==> config.mk <==
export PLATFORM = asap7
export DESIGN_NAME = siganfu_weapon_ctrl
export DESIGN_NICKNAME = d
export VERILOG_FILES = /design/src/rtl/siganfu_weapon_ctrl.sv
export SDC_FILE = /design/constraint.sdc
export NUM_CORES = 1
export LEC_CHECK = 0
export ABC_AREA = 1
export BUFFER_PORTS_ARGS = -buffer_cell BUFx4_ASAP7_75t_R
export CAP_MARGIN = 20
export CORE_MARGIN = 1.5
export CORE_UTILIZATION = 50
export CORNER = BC
export CTS_CLUSTER_DIAMETER = 30
export DETAILED_ROUTE_END_ITERATION = 16
export PLACE_DENSITY = 0.71
export SLEW_MARGIN = 20
export SYNTH_ARGS = -nofsm -noshare
export SYNTH_HDL_FRONTEND = slang
export SYNTH_SLANG_ARGS = --single-unit
==> constraint.sdc <==
# times in ps, capacitances in fF
create_clock -name sysclk -period 490 [get_ports sysclk]
set_input_delay 49 -clock sysclk [delete_from_list [all_inputs] [get_ports sysclk]]
set_output_delay 49 -clock sysclk [all_outputs]
set_load 5 [all_outputs]
==> src/rtl/siganfu_weapon_ctrl.sv <==
// SIGANFU turret fire control: gates single/burst/auto fire on lock, IFF and command,
// and sequences the magazine, reload, overheat cooldown and ammo-exhausted shutdown.
module siganfu_weapon_ctrl #(
  parameter int MAG_SIZE   = 25,
  parameter int MAG_COUNT  = 3,
  parameter int FIRE_CYC   = 5,
  parameter int GAP_CYC    = 5,
  parameter int BURST_LEN  = 3,
  parameter int RELOAD_CYC = 50,
  parameter int COOL_CYC   = 100,
  localparam int RW = $clog2(MAG_SIZE + 1),
  localparam int MW = (MAG_COUNT == 0) ? 1 : $clog2(MAG_COUNT + 1)
) (
  input  logic          sysclk,
  input  logic          reboot,
  input  logic          target_locked,
  input  logic          is_enemy,
  input  logic          fire_command,
  input  logic [1:0]    firing_mode,
  input  logic          overheat_sensor,
  output logic [2:0]    current_state,
  output logic          criticality_alert,
  output logic          fire_trigger,
  output logic [RW-1:0] rounds_left,
  output logic [MW-1:0] mags_left
);

  localparam int SHOT_CYC = FIRE_CYC + GAP_CYC;
  localparam int TMAX_A   = (SHOT_CYC > RELOAD_CYC) ? SHOT_CYC : RELOAD_CYC;
  localparam int TMAX     = (TMAX_A > COOL_CYC) ? TMAX_A : COOL_CYC;
  localparam int TW       = $clog2(TMAX);
  localparam int SW       = $clog2(BURST_LEN + 1);

  localparam logic [TW-1:0] SHOT_LAST   = TW'(SHOT_CYC - 1);
  localparam logic [TW-1:0] FIRE_LAST   = TW'(FIRE_CYC - 1);
  localparam logic [TW-1:0] RELOAD_LAST = TW'(RELOAD_CYC - 1);
  localparam logic [TW-1:0] COOL_LAST   = TW'(COOL_CYC - 1);
  localparam logic [RW-1:0] FULL_MAG    = RW'(MAG_SIZE);
  localparam logic [MW-1:0] MAG_INIT    = MW'(MAG_COUNT);
  localparam logic [SW-1:0] BURST_N     = SW'(BURST_LEN);

  typedef enum logic [2:0] {
    S_IDLE   = 3'b000,
    S_SINGLE = 3'b001,
    S_AUTO   = 3'b010,
    S_RELOAD = 3'b011,
    S_COOL   = 3'b100,
    S_DOWN   = 3'b101,
    S_BURST  = 3'b110
  } state_e;

  state_e        state_q, state_d;
  logic [TW-1:0] timer_q, timer_d;
  logic [RW-1:0] rounds_q, rounds_d;
  logic [MW-1:0] mags_q, mags_d;
  logic [SW-1:0] shots_q, shots_d;
  logic          trig_q, trig_d;
  logic          crit_q, crit_d;
  logic          lock_q, lock_d;
  logic          armed, single_mode, start_shot, go_empty;

  assign armed       = target_locked & is_enemy & fire_command;
  assign single_mode = !(firing_mode == 2'b01 || firing_mode == 2'b10);

  always_comb begin
    state_d    = state_q;
    timer_d    = timer_q;
    trig_d     = 1'b0;
    rounds_d   = rounds_q;
    mags_d     = mags_q;
    shots_d    = shots_q;
    crit_d     = crit_q;
    lock_d     = lock_q;
    start_shot = 1'b0;
    go_empty   = 1'b0;
    case (state_q)
      S_IDLE: begin
        if (armed) begin
          if (overheat_sensor) begin
            state_d = S_COOL;
            timer_d = '0;
          end else if (rounds_q == '0) begin
            go_empty = 1'b1;
          end else if (!(single_mode && lock_q)) begin
            start_shot = 1'b1;
            shots_d    = SW'(1);
            if (firing_mode == 2'b01)      state_d = S_BURST;
            else if (firing_mode == 2'b10) state_d = S_AUTO;
            else                           state_d = S_SINGLE;
          end
        end
      end
      S_SINGLE, S_BURST, S_AUTO: begin
        if (overheat_sensor) begin
          state_d = S_COOL;
          timer_d = '0;
        end else if (timer_q != SHOT_LAST) begin
          timer_d = timer_q + 1'b1;
          trig_d  = (timer_q < FIRE_LAST);
        end else begin
          // End of the gap: decide between the next shot, an empty magazine, or IDLE.
          state_d = S_IDLE;
          timer_d = '0;
          if (state_q == S_SINGLE) lock_d = 1'b1;
          if (armed && rounds_q == '0) begin
            go_empty = 1'b1;
          end else if (armed && (state_q == S_AUTO ||
                                 (state_q == S_BURST && shots_q < BURST_N))) begin
            state_d    = state_q;
            start_shot = 1'b1;
            shots_d    = shots_q + 1'b1;
          end
        end
      end
      S_RELOAD: begin
        if (timer_q == RELOAD_LAST) begin
          state_d  = S_IDLE;
          timer_d  = '0;
          rounds_d = FULL_MAG;
          mags_d   = mags_q - 1'b1;
          if (mags_q == MW'(1)) crit_d = 1'b1;
        end else begin
          timer_d = timer_q + 1'b1;
        end
      end
      S_COOL: begin
        if (timer_q == COOL_LAST) begin
          timer_d = '0;
          if (!overheat_sensor) state_d = S_IDLE;
        end else begin
          timer_d = timer_q + 1'b1;
        end
      end
      S_DOWN:  state_d = S_DOWN;
      default: state_d = S_IDLE;
    endcase
    if (go_empty) begin
      timer_d = '0;
      state_d = (mags_q != '0) ? S_RELOAD : S_DOWN;
    end
    if (start_shot) begin
      timer_d  = '0;
      trig_d   = 1'b1;
      rounds_d = rounds_q - 1'b1;
    end
    if (!fire_command) lock_d = 1'b0;
  end

  always_ff @(posedge sysclk or posedge reboot) begin
    if (reboot) begin
      state_q  <= S_IDLE;
      timer_q  <= '0;
      trig_q   <= 1'b0;
      rounds_q <= FULL_MAG;
      mags_q   <= MAG_INIT;
      shots_q  <= '0;
      crit_q   <= (MAG_COUNT == 0);
      lock_q   <= 1'b0;
    end else begin
      state_q  <= state_d;
      timer_q  <= timer_d;
      trig_q   <= trig_d;
      rounds_q <= rounds_d;
      mags_q   <= mags_d;
      shots_q  <= shots_d;
      crit_q   <= crit_d;
      lock_q   <= lock_d;
    end
  end

  assign current_state     = state_q;
  assign criticality_alert = crit_q;
  assign fire_trigger      = trig_q;
  assign rounds_left       = rounds_q;
  assign mags_left         = mags_q;

`ifndef SYNTHESIS
  a_no_round_underflow: assert property (@(posedge sysclk) disable iff (reboot)
    start_shot |-> rounds_q != '0);
  a_no_mag_underflow: assert property (@(posedge sysclk) disable iff (reboot)
    (state_q == S_RELOAD && timer_q == RELOAD_LAST) |-> mags_q != '0);
`endif

endmodule

==> metrics.md, run 1 <==
| Metric | Value |
|---|---|
| Run status | finished clean |
| Critical Path Most Common Cell | NAND2x2_ASAP7_75t_R |
| Routed M4 length | 36 um |
| CTS H-Tree Depth | 1 |
| Critical path start-end classification | reg -> reg |
| Unrepaired setup endpoints after global routing | false |
| Fraction of final layout cells with drive strength greater than 1 | 0.2275 |
| Cell class contributing the biggest share of worst-path delay | simple AND/OR/NAND/NOR gates |
| Post-route design area | ~31 sq um |
| Worst slew pin tran | 158.1 ps |
| Vias | approximately 1,800 |
| Leading area contributor after synthesis | DFFASRHQNx1_ASAP7_75t_R |
| Post-route ant nets | 0 |
| Switching portion of total power | 0.5413 |
| Worst voltage drop across the vdd grid | 2.881 mV |
| Endpoints failing hold | 0 |
| Number of input and output port buffers inserted | 19 |
| Clk slew on worst S/H paths | 31 ps |
| Count of unique library cells instantiated by Yosys | 27 |
| Horizontal die dimension | 10.38 um |
| Clock sink count | 22 |
| Power density normalized to cell area | 15,480 mW/mm^2 |
| Internal power of the cells | roughly 0.00022 W |
| Final clock skew | 3.435 ps |
| 1st-pass router iterations | 2 |
| Placement-stage worst setup slack | 260.1 ps |
| Post-cts resize count | 0 |
| Overflow left after global routing | 0 |
| Core Util, Final | 0.6109 |
| Async SR Flop Fraction | 1.000 |
| Fin Setup TNS | 0 ps |
| Buffer cell driving the clock tree root | BUFx2_ASAP7_75t_R |
| Filler cell count in the final layout | 308 |
| Initial Util | 0.5280 |
| DRC viols | 0 |
| Core region area | 51.55 sq um |
| R2R setup slack | 253 ps |
| Clk network pwr share | 0.067 |
| Final number of max-transition violations | 0 |
| Overall routed net length | 474 um |
| Post-synth top cells | NAND2x1_ASAP7_75t_R, INVx1_ASAP7_75t_R, DFFASRHQNx1_ASAP7_75t_R, OAI21x1_ASAP7_75t_R, NOR2x1_ASAP7_75t_R |
| Rows | 26 |
| All-Layer GR Usage | 0.05603 |
| Ports | 20 |
| Post-route M2 wirelength | approximately 210 um |
| Ordered list of cells on the worst path | NAND2x2, NOR2x2, NAND2x1, NAND3x1, OAI21x1, NAND2x2, NAND2x2, INVx4, AOI21x1 |
| DP Wirelength | 385 um |
| Synth Register Bits | 22 |
| Wire length of the first global-routing pass | approximately 800 um |
| Starting DRT DRC Count | slightly above 50 |
| Top-area cell type share of the netlist area | 0.3064 |
| DR WL/cell | 1.544 um |
| Fin nets | about 260 |
| Class of the worst hold path | in -> reg |
| Capturing element type of the critical path | flip-flop |
| Cell types occupying the most area after synthesis | DFFASRHQNx1_ASAP7_75t_R, NAND2x1_ASAP7_75t_R, OAI21x1_ASAP7_75t_R |
| Primary FF master, synth | DFFASRHQNx1_ASAP7_75t_R |
| Minimum setup slack in the final design | about 250 ps |
| Period utilisation layout | 0.4837 |
| Combined area of the multi-input logic cells | 16.55 sq um |
| Clock tree from TritonCTS | built |
| CP Buf/Inv Count | 1 |
| Cell with the most instances after synthesis | NAND2x1_ASAP7_75t_R |
| Gate Count Post-Synth | 215 |
| Clock Path Buffers | 2 |
| Leakage | 16.89 nW |
| Syn-to-layout area delta | 15.69% |
| Pin count of the biggest net entering global routing | 23 |
| Yosys warning total | 1 |
| Top fanout value on the critical path | 6 |
| Cell area after synthesis | 27.22 sq um |
| Final RePlAce weighted congestion | 0.5429 |
| Post-route worst hold slack | 24.88 ps |
| Worst skew pair latency | 36 ps |
| Part of the Yosys area used for sequential elements | 0.3064 |
| Post-DP Area | 31.20 sq um |
| Shortest clock period the worst path allows after layout | roughly 240 ps |
| Endpoint arrival time on the critical path | 262 ps |
| DR vias/cell | 5.928 |
| Largest stage delay on the critical path | about 65 ps |
| Maximum operating frequency | 4219 MHz |
| Data required time of the worst path | 515 ps |
| Register Area | 8.340 sq um |
| Maximum Capacitance Violations | 0 |
| Syn Area/Cell | 0.1266 sq um |
| Hold-fix buffers, CTS | 0 |
| Die span in y | a little over 10 um |
| Worst max-slew margin expressed relative to the limit | 0.5058 |
| Detail Route M3 WL | 216 um |
| Final setup violation count | 0 |
| Vias in the first global route | 1,663 |
| Total clock buffers created by CTS | 3 |
| Number of setup buffers added after CTS | 0 |
| Critical Path Start Type | flip-flop |
| Worst path slowest cell | DFFASRHQNx1_ASAP7_75t_R |
| Total net switching power | around 0.00026 W |
| Sequential share of power | 0.271 |
| Diode insertion count for antenna repair | 0 |
| Combinational Power Share | 0.662 |
| Die area | 107.7 sq um |
-- worst reg2reg max path, stage delays in order (launching register included) --
cell                     delay (ps)
DFFASRHQNx1_ASAP7_75t_R          65
NAND2x2_ASAP7_75t_R              28
NOR2x2_ASAP7_75t_R               16
NAND2x1_ASAP7_75t_R              14
NAND3x1_ASAP7_75t_R              14
OAI21x1_ASAP7_75t_R              26
NAND2x2_ASAP7_75t_R              23
NAND2x2_ASAP7_75t_R              22
INVx4_ASAP7_75t_R                 9
AOI21x1_ASAP7_75t_R               9
-- cell type report --
class / count / share of cell area
Clock buffer: 3 / 0.006944
Sequential cell: 22 / 0.2648
Clock inverter: 1 / 0.002315
Tap cell: 52 / 0.04815
Multi-Input combinational cell: 150 / 0.5255
Tie cell: 22 / 0.03056
Timing Repair Buffer: 19 / 0.06157
Inverter: 38 / 0.06019
-- power by group through the flow --
stage / Combinational, W / Sequential, W / Clock (W)
finish: 0.000323 / 0.000132 / 0.0000326
global route: 0.000338 / 0.000135 / 0.0000352
CTS: 0.000325 / 0.000132 / 0.0000334
detailed placement: 0.000323 / 0.000134 / 0
global placement: 0.000324 / 0.000134 / 0
floorplan: 0.000294 / 0.000120 / 0
-- layer usage --
| layer | share of wire | GRT usage | vias up |
|---|---|---|---|
| M1 | - | - | 732 |
| M2 | 0.45 | 0.1421 | 999 |
| M3 | 0.46 | 0.1024 | 81 |
| M4 | 0.076 | 0.01738 | 8 |
| M5 | 0.013 | 0.01032 | 0 |
| M6 | 0 | 0 | 0 |
| M7 | 0 | 0 | - |
-- through the flow --
step           instances  total power, W
2_1_floorplan        236       0.0004146
3_3_place_gp         303       0.0004577
3_5_place_dp         303       0.0004574
4_1_cts              307       0.0004901
5_1_grt              307       0.0005080
6_report             307       0.0004874
-- cells in the final DEF (no fill, tap or decap), drive strengths merged --
| master | synthesis | routed |
|---|---|---|
| AOI21 | 12 | 12 |
| NAND3 | 8 | 8 |
| XNOR2 | 2 | 2 |
| AOI22 | 1 | 1 |
| OAI21 | 22 | 22 |
| OA21 | 6 | 6 |
| DFFASRHQN | 22 | 22 |
| NOR2 | 22 | 22 |
| AND2 | 2 | 2 |
| NOR3 | 4 | 4 |
| BUF | 4 | 22 |
| XOR2 | 8 | 8 |
| NAND2 | 45 | 45 |
| AO21 | 10 | 10 |
| AND3 | 7 | 7 |
| INV | 38 | 39 |
| TIEHI | 1 | 22 |
| AND5 | 1 | 1 |
-- sequential cells by signal, indices dropped and copies added (netlist names) --
name	cells
criticality_alert	1
current_state	3
fire_trigger	1
lock_q	1
mags_left	2
rounds_left	5
shots_q	2
timer_q	7
-- final timing paths --
kind                           startpoint             end  depth (start not counted)
setup / recovery           rounds_left[0]  rounds_left[3]                          9
hold / removal               fire_command          lock_q                          2
setup reg to reg           rounds_left[0]  rounds_left[3]                          9
hold reg to reg            rounds_left[3]  rounds_left[3]                          1
max in group asynchronous          reboot    mags_left[0]                          2
min in group asynchronous          reboot  rounds_left[1]                          2
-- cells by family after synthesis --
logic type,count (synthesis),share of synthesized area
other,1,0.001607
AND/OR/NAND/NOR,89,0.3433
buffers and inverters,42,0.08409
AO/OA/AOI/OAI,51,0.2057
flip-flops,22,0.3064
XOR/XNOR,10,0.05892
No activity file was read; power rests on OpenSTA's default activity.
==> run 2, diff against run 1 <==
==> constraint.sdc (replaced) <==
# times in ps, capacitances in fF
create_clock -name sysclk -period 220 [get_ports sysclk]
set_input_delay 22 -clock sysclk [delete_from_list [all_inputs] [get_ports sysclk]]
set_output_delay 22 -clock sysclk [all_outputs]
set_load 5 [all_outputs]
==> run 2 against run 1 <==
Worst hold slack worse by 15 ps; first-iteration DRC count down 35%; total power is 140% higher; critical endpoint is now rounds_left[4]; wire length is 2.7% higher; die area unchanged; sequential cell count did not move; largest cell class unchanged.
==> metrics.md, run 2 (synthesized netlist as in run 1, its figures left out) <==
| Metric | Value |
|---|---|
| Run status | finished clean |
| Capturing element type of the critical path | flip-flop |
| Overflow left after global routing | 0 (unchanged) |
| Shortest clock period the worst path allows after layout | 211.2 ps (-25.81 ps) |
| Data required time of the worst path | 245 ps (-270 ps) |
| Core region area | 51.55 sq um (unchanged) |
| Post-route M2 wirelength | 210 um (-1.9%) |
| Endpoints failing hold | 0 (unchanged) |
| Starting DRT DRC Count | 33 (-35%) |
| Worst max-slew margin expressed relative to the limit | 0.8166 (+0.3108) |
| CTS H-Tree Depth | 1 (unchanged) |
| Ordered list of cells on the worst path | NAND2x1, NOR3x1, NOR2x1, NAND2x1, OAI21x1, NAND2x2, NAND2x2, INVx4, AOI21x1 |
| Clock Path Buffers | 2 (unchanged) |
| Rows | 26 (unchanged) |
| Final RePlAce weighted congestion | 0.5911 (+8.9%) |
| Fraction of final layout cells with drive strength greater than 1 | 0.2784 (+0.05094) |
| Final total power | 0.001177 W (+140%) |
| Worst voltage drop across the vdd grid | 5.897 mV (+100%) |
| Post-route ant nets | 0 (unchanged) |
| Syn-to-layout area delta | 22.17% |
| Leakage | 18.85 nW (+12%) |
| Fin Setup TNS | 0 ps (unchanged) |
| Reg2reg start | rounds_left[3] |
| DR vias/cell | 5.825 (-1.7%) |
| Buffer cell driving the clock tree root | BUFx2_ASAP7_75t_R |
| Number of input and output port buffers inserted | 19 (unchanged) |
| Final number of max-transition violations | 0 (unchanged) |
| Most common cell after layout, fill and taps aside | NAND2x1_ASAP7_75t_R |
| R2R setup slack | 9 ps (-244 ps) |
| Pin count of the biggest net entering global routing | 16 (-30%) |
| Critical register-to-register path endpoint | rounds_left[4] |
| Unrepaired setup endpoints after global routing | false |
| GRT busiest layer | M2 |
| Period utilisation layout | 0.9600 (+0.4763) |
| Worst skew pair latency | 36 ps (about the same) |
| Placement-stage worst setup slack | 10.54 ps (-249.6 ps) |
| Clock tree from TritonCTS | built |
| Largest stage delay on the critical path | 54 ps (-11 ps) |
| Clock sink count | 22 (unchanged) |
| Post-cts resize count | 0 (unchanged) |
| Maximum Capacitance Violations | 0 (unchanged) |
| Power density normalized to cell area | 35,380 mW/mm^2 (+130%) |
| Ports | 20 (unchanged) |
| Wire length of the first global-routing pass | 819 um (+2.9%) |
| M3 usage in global routing | 0.1112 (+0.008769) |
| Class of the worst hold path | in -> async |
| GR Util M4 | 0.01664 (-0.0007394) |
| M2 track demand over resource | 0.1384 (-0.003662) |
| 1st-pass router iterations | 2 (unchanged) |
| Vias in the first global route | 1,732 (+4.1%) |
| Critical path start-end classification | reg -> reg |
| Highest-count cells in the layout ignoring fill and taps | NAND2x1_ASAP7_75t_R, INVx1_ASAP7_75t_R, OAI21x1_ASAP7_75t_R, DFFASRHQNx1_ASAP7_75t_R, TIEHIx1_ASAP7_75t_R |
| All-Layer GR Usage | 0.05742 (+0.001388) |
| Clk slew on worst S/H paths | 29 ps (-3 ps) |
| Vias | 1,893 (+4.0%) |
| Die span in y | 10.38 um (unchanged) |
| Die area | 107.7 sq um (unchanged) |
| Register Area | 8.340 sq um (unchanged) |
| Detail Route M3 WL | 237 um (+9.7%) |
| Top fanout value on the critical path | 6 (unchanged) |
| Critical Path Start Type | flip-flop |
| Total clock buffers created by CTS | 3 (unchanged) |
| Combined area of the multi-input logic cells | 16.55 sq um (unchanged) |
| DR WL/cell | 1.498 um (-2.9%) |
| Endpoint arrival time on the critical path | 236 ps (-26 ps) |
| Minimum setup slack in the final design | 8.790 ps (-244.2 ps) |
| Worst path slowest cell | DFFASRHQNx1_ASAP7_75t_R |
| Reg with most FFs | timer_q |
| Number of flip-flops under the largest register name | 7 (unchanged) |
| Critical Path Source | rounds_left[3] |
| Routed M4 length | 28 um (-22%) |
| Filler cell count in the final layout | 295 (-4.2%) |
| Final setup violation count | 0 (unchanged) |
| Depth of the worst register-to-register path | 9 (unchanged) |
| DRC viols | 0 (unchanged) |
| Overall routed net length | 487 um (+2.7%) |
| DP Wirelength | 403.2 um (+4.7%) |
| Fin nets | 282 (+6.8%) |
| Horizontal die dimension | 10.38 um (unchanged) |
| Maximum operating frequency | 4735 MHz (+12%) |
| Initial Util | 0.5280 (unchanged) |
| Final clock skew | 2.791 ps (-0.6441 ps) |
| Endpoint of the worst setup timing path | rounds_left[4] |
| Worst slew pin tran | 58.68 ps (-99.46 ps) |
| Diode insertion count for antenna repair | 0 (unchanged) |
## run 2: changes by cell type in the layout (fill, tap and decap cells not counted)
| cell | before | now |
|---|---|---|
| BUFx3_ASAP7_75t_R | 0 | 14 |
| BUFx2_ASAP7_75t_R | 3 | 5 |
| BUFx6f_ASAP7_75t_R | 0 | 2 |
| BUFx8_ASAP7_75t_R | 0 | 1 |
| INVx3_ASAP7_75t_R | 3 | 2 |
## run 2: what timing repair did
item                                   4_1_cts  5_1_grt
endpoints found under the hold margin        5        0
hold buffers                                 2        0
setup buffers                                0        2
setup endpoints to repair                    0        8
## run 2: layer usage
| layer | share of wire | vias up |
|---|---|---|
| M1 | - | 768 |
| M2 | 0.43 | 1043 |
| M3 | 0.49 | 70 |
| M4 | 0.057 | 12 |
| M5 | 0.021 | 0 |
| M6 | 0 | 0 |
| M7 | 0 | - |
## run 2: where the power goes
group | switching, W | total (W) | internal [W]
registers | 0.0000502 | 0.000246 | 0.000196
logic | 0.000504 | 0.000843 | 0.000340
clock network | 0.0000482 | 0.0000873 | 0.0000391
## run 2: how the worst min path moves through the flow
stage	startpoint	endpoint	slack, ps	cells after the start
3_3_place_gp	reboot	rounds_left[1]	39	2
3_5_place_dp	reboot	criticality_alert	39	2
6_report	reboot	rounds_left[1]	9	3
5_1_grt	reboot	rounds_left[1]	8	3
4_1_cts	reboot	criticality_alert	9	3
2_1_floorplan	fire_command	lock_q	22	1
## run 2: worst max-delay path, delay by kind of cell, from the launching register on
kind | cells | cell delay [ps]
AOI/OAI and AO/OA | 2 | 21
buffers and inverters | 1 | 8
DFF | 1 | 54
and+or+nand+nor | 6 | 112
## run 2: area by class of cell
class / count / area share
timing repair buffer: 37 / 0.1083
multi-input combinational: 150 / 0.4976
tie: 22 / 0.02893
inverter: 38 / 0.05699
tap: 52 / 0.04559
clock buffer: 4 / 0.01184
sequential: 22 / 0.2508
## run 2: per-stage QoR
| step | utilization | cells | hold WS (ps) | area, sq um |
|---|---|---|---|---|
| detailed placement | 0.6290 | 317 | 39.21 | 32.43 |
| finish | 0.6451 | 325 | 9.485 | 33.26 |
| global placement | 0.6290 | 317 | 39.00 | 32.43 |
| floorplan | - | 236 | 21.54 | 28.14 |
| global route | 0.6451 | 325 | 7.649 | 33.26 |
| CTS | 0.6394 | 323 | 9.414 | 32.97 |
==> run 3, diff against run 2 <==
==> constraint.sdc (replaced) <==
# times in ps, capacitances in fF
create_clock -name sysclk -period 220 [get_ports sysclk]
set_input_delay 22 -clock sysclk [delete_from_list [all_inputs] [get_ports sysclk]]
set_output_delay 22 -clock sysclk [all_outputs]
set_load 10 [all_outputs]
==> run 3 against run 2 <==
Register-to-register slack got worse by 6 ps; cell area decreased by 0.26%; total power increased by 3.9%; final cell count unchanged.
==> metrics.md, run 3 (synthesized netlist as in run 1, its figures left out) <==
| Metric | Value |
|---|---|
| Buffer cell driving the clock tree root | BUFx2_ASAP7_75t_R |
| GR Util M4 | 0.01331 (-0.003327) |
| Worst voltage drop across the vdd grid | 6.428 mV (+9.0%) |
| Top fanout value on the critical path | 4 (-2) |
| Maximum operating frequency | 4605 MHz (-2.7%) |
| Most common cell after layout, fill and taps aside | NAND2x1_ASAP7_75t_R |
| Critical register-to-register path endpoint | current_state[0] |
| Shortest clock period the worst path allows after layout | 217.2 ps (+5.945 ps) |
| Core Util, Final | 0.6434 (-0.001697) |
| Post-route ant nets | 0 (unchanged) |
| Horizontal die dimension | 10.38 um (unchanged) |
| Initial Util | 0.5280 (unchanged) |
| Run status | finished clean |
| Capturing element type of the critical path | flip-flop |
| Wire length of the first global-routing pass | 835 um (+2.0%) |
| DR WL/cell | 1.529 um (+2.1%) |
| Reg2reg start | current_state[1] |
| Depth of the worst register-to-register path | 8 (-1) |
| Worst slew pin tran | 103.8 ps (+45.10 ps) |
| Post-cts resize count | 0 (unchanged) |
| Class of the worst hold path | in -> async |
| DR vias/cell | 6.025 (+3.4%) |
| Clock Path Buffers | 2 (unchanged) |
| Worst max-slew margin expressed relative to the limit | 0.6757 (-0.1409) |
| Endpoints failing hold | 0 (unchanged) |
| Die area | 107.7 sq um (unchanged) |
| M3 usage in global routing | 0.1202 (+0.009052) |
| Pin count of the biggest net entering global routing | 16 (unchanged) |
| Fin nets | 282 (unchanged) |
| Starting DRT DRC Count | 32 (-3.0%) |
| M2 track demand over resource | 0.1330 (-0.005457) |
| Clk slew on worst S/H paths | 30 ps (about the same) |
| Core region area | 51.55 sq um (unchanged) |
| Ports | 20 (unchanged) |
| Final number of max-transition violations | 0 (unchanged) |
| DRC viols | 0 (unchanged) |
| Vias | 1,958 (+3.4%) |
| Clock sink count | 22 (unchanged) |
| Final RePlAce weighted congestion | 0.5509 (-6.8%) |
| Worst skew pair latency | 36 ps (about the same) |
| Routed M4 length | 38 um (+36%) |
| Post-Place Cells | 317 (unchanged) |
| Die span in y | 10.38 um (unchanged) |
| R2R setup slack | 3 ps (-6 ps) |
| Number of flip-flops under the largest register name | 7 (unchanged) |
| Data required time of the worst path | 246 ps (about the same) |
| Reg with most FFs | timer_q |
| Post-route M2 wirelength | 195 um (-7.1%) |
| Critical path start-end classification | reg -> reg |
| Number of standard cells in the final layout excluding fillers | 325 (unchanged) |
| Vias in the first global route | 1,839 (+6.2%) |
| Overall routed net length | 497 um (+2.1%) |
| Overflow left after global routing | 0 (unchanged) |
| Power density normalized to cell area | 36,850 mW/mm^2 (+4.1%) |
| Period utilisation layout | 0.9871 (+0.02702) |
| Syn-to-layout area delta | 21.85% |
| Fraction of final layout cells with drive strength greater than 1 | 0.2784 (unchanged) |
| 1st-pass router iterations | 2 (unchanged) |
| Highest-count cells in the layout ignoring fill and taps | NAND2x1_ASAP7_75t_R, INVx1_ASAP7_75t_R, OAI21x1_ASAP7_75t_R, DFFASRHQNx1_ASAP7_75t_R, TIEHIx1_ASAP7_75t_R |
| CTS H-Tree Depth | 1 (unchanged) |
| GRT busiest layer | M2 |
| Detail Route M3 WL | 256 um (+8.0%) |
| Final setup violation count | 0 (unchanged) |
| Maximum Capacitance Violations | 0 (unchanged) |
| Critical Path Start Type | flip-flop |
| Rows | 26 (unchanged) |
| Endpoint arrival time on the critical path | 243 ps (+7 ps) |
| Number of input and output port buffers inserted | 19 (unchanged) |
| Leakage | 18.78 nW (-0.40%) |
| Clock tree from TritonCTS | built |
| Diode insertion count for antenna repair | 0 (unchanged) |
| Total clock buffers created by CTS | 3 (unchanged) |
| DP Wirelength | 416.3 um (+3.2%) |
| All-Layer GR Usage | 0.05819 (+0.0007673) |
| Final clock skew | 3.139 ps (+0.3481 ps) |
-- run 3: changes by cell type in the layout (fill, tap and decap cells not counted), sizes merged --
cell and change:
INV +1, BUF -1
-- run 3: worst max path at each step --
stage / startpoint / end / slack [ps]
6_report: current_state[1] / current_state[0] / 3
4_1_cts: current_state[0] / timer_q[1] / 4
5_1_grt: current_state[1] / current_state[0] / -0.4
3_5_place_dp: current_state[1] / current_state[0] / 8
2_1_floorplan: current_state[1] / rounds_left[0] / -0.4
3_3_place_gp: current_state[1] / current_state[0] / 9
-- run 3: critical path, cell delays in order (launching register included) --
cell and delay (ps):
DFFASRHQNx1_ASAP7_75t_R 66, BUFx3_ASAP7_75t_R 24, AND3x1_ASAP7_75t_R 20, NAND2x1_ASAP7_75t_R 13, OA21x2_ASAP7_75t_R 19, OAI21x1_ASAP7_75t_R 18
AOI21x1_ASAP7_75t_R 24, NAND2x1_ASAP7_75t_R 11, NAND2x1_ASAP7_75t_R 9
-- run 3: final cells by class --
| cell class | instances | area [sq um] |
|---|---|---|
| Clock inverter | 1 | 0.07290 |
| Timing Repair Buffer | 37 | 3.616 |
| Clock buffer | 3 | 0.2187 |
| Tie cell | 22 | 0.9623 |
| Tap cell | 52 | 1.516 |
| Inverter | 38 | 1.895 |
| Sequential cell | 22 | 8.340 |
| Multi-Input combinational cell | 150 | 16.55 |
| Fill cell | 312 | 18.39 |
-- run 3: what timing repair did --
| action | in CTS | in global routing |
|---|---|---|
| hold endpoints to repair | 1 | 0 |
| hold buffers | 1 | 0 |
| endpoints found under the setup margin | 0 | 10 |
| setup buffers | 0 | 3 |
-- run 3: metal layers --
metal / part of all wire / vias to the layer above
M7: 0 / -
M1: - / 768
M2: 0.39 / 1081
M5: 0.014 / 0
M3: 0.52 / 97
M4: 0.076 / 12
M6: 0 / 0
-- run 3: power breakdown --
group	switching [W]	internal (W)
clock network	0.0000502	0.0000214
logic	0.000548	0.000344
registers	0.0000619	0.000196
total	0.000661	0.000562
-- run 3: per-stage QoR --
stage                      power, W  hold WS [ps]  instance area (sq um)  TNS, ps  setup WS [ps]
after floorplan           0.0009759         21.54                  28.14   -1.005        -0.4400
after detailed placement   0.001125         40.84                  32.43        0          8.142
final                      0.001222         7.710                  33.17        0          2.845
after global routing       0.001265         9.311                  33.17  -0.3863        -0.3863
after CTS                  0.001196         8.874                  32.79        0          4.211
after global placement     0.001121         40.76                  32.43        0          8.823
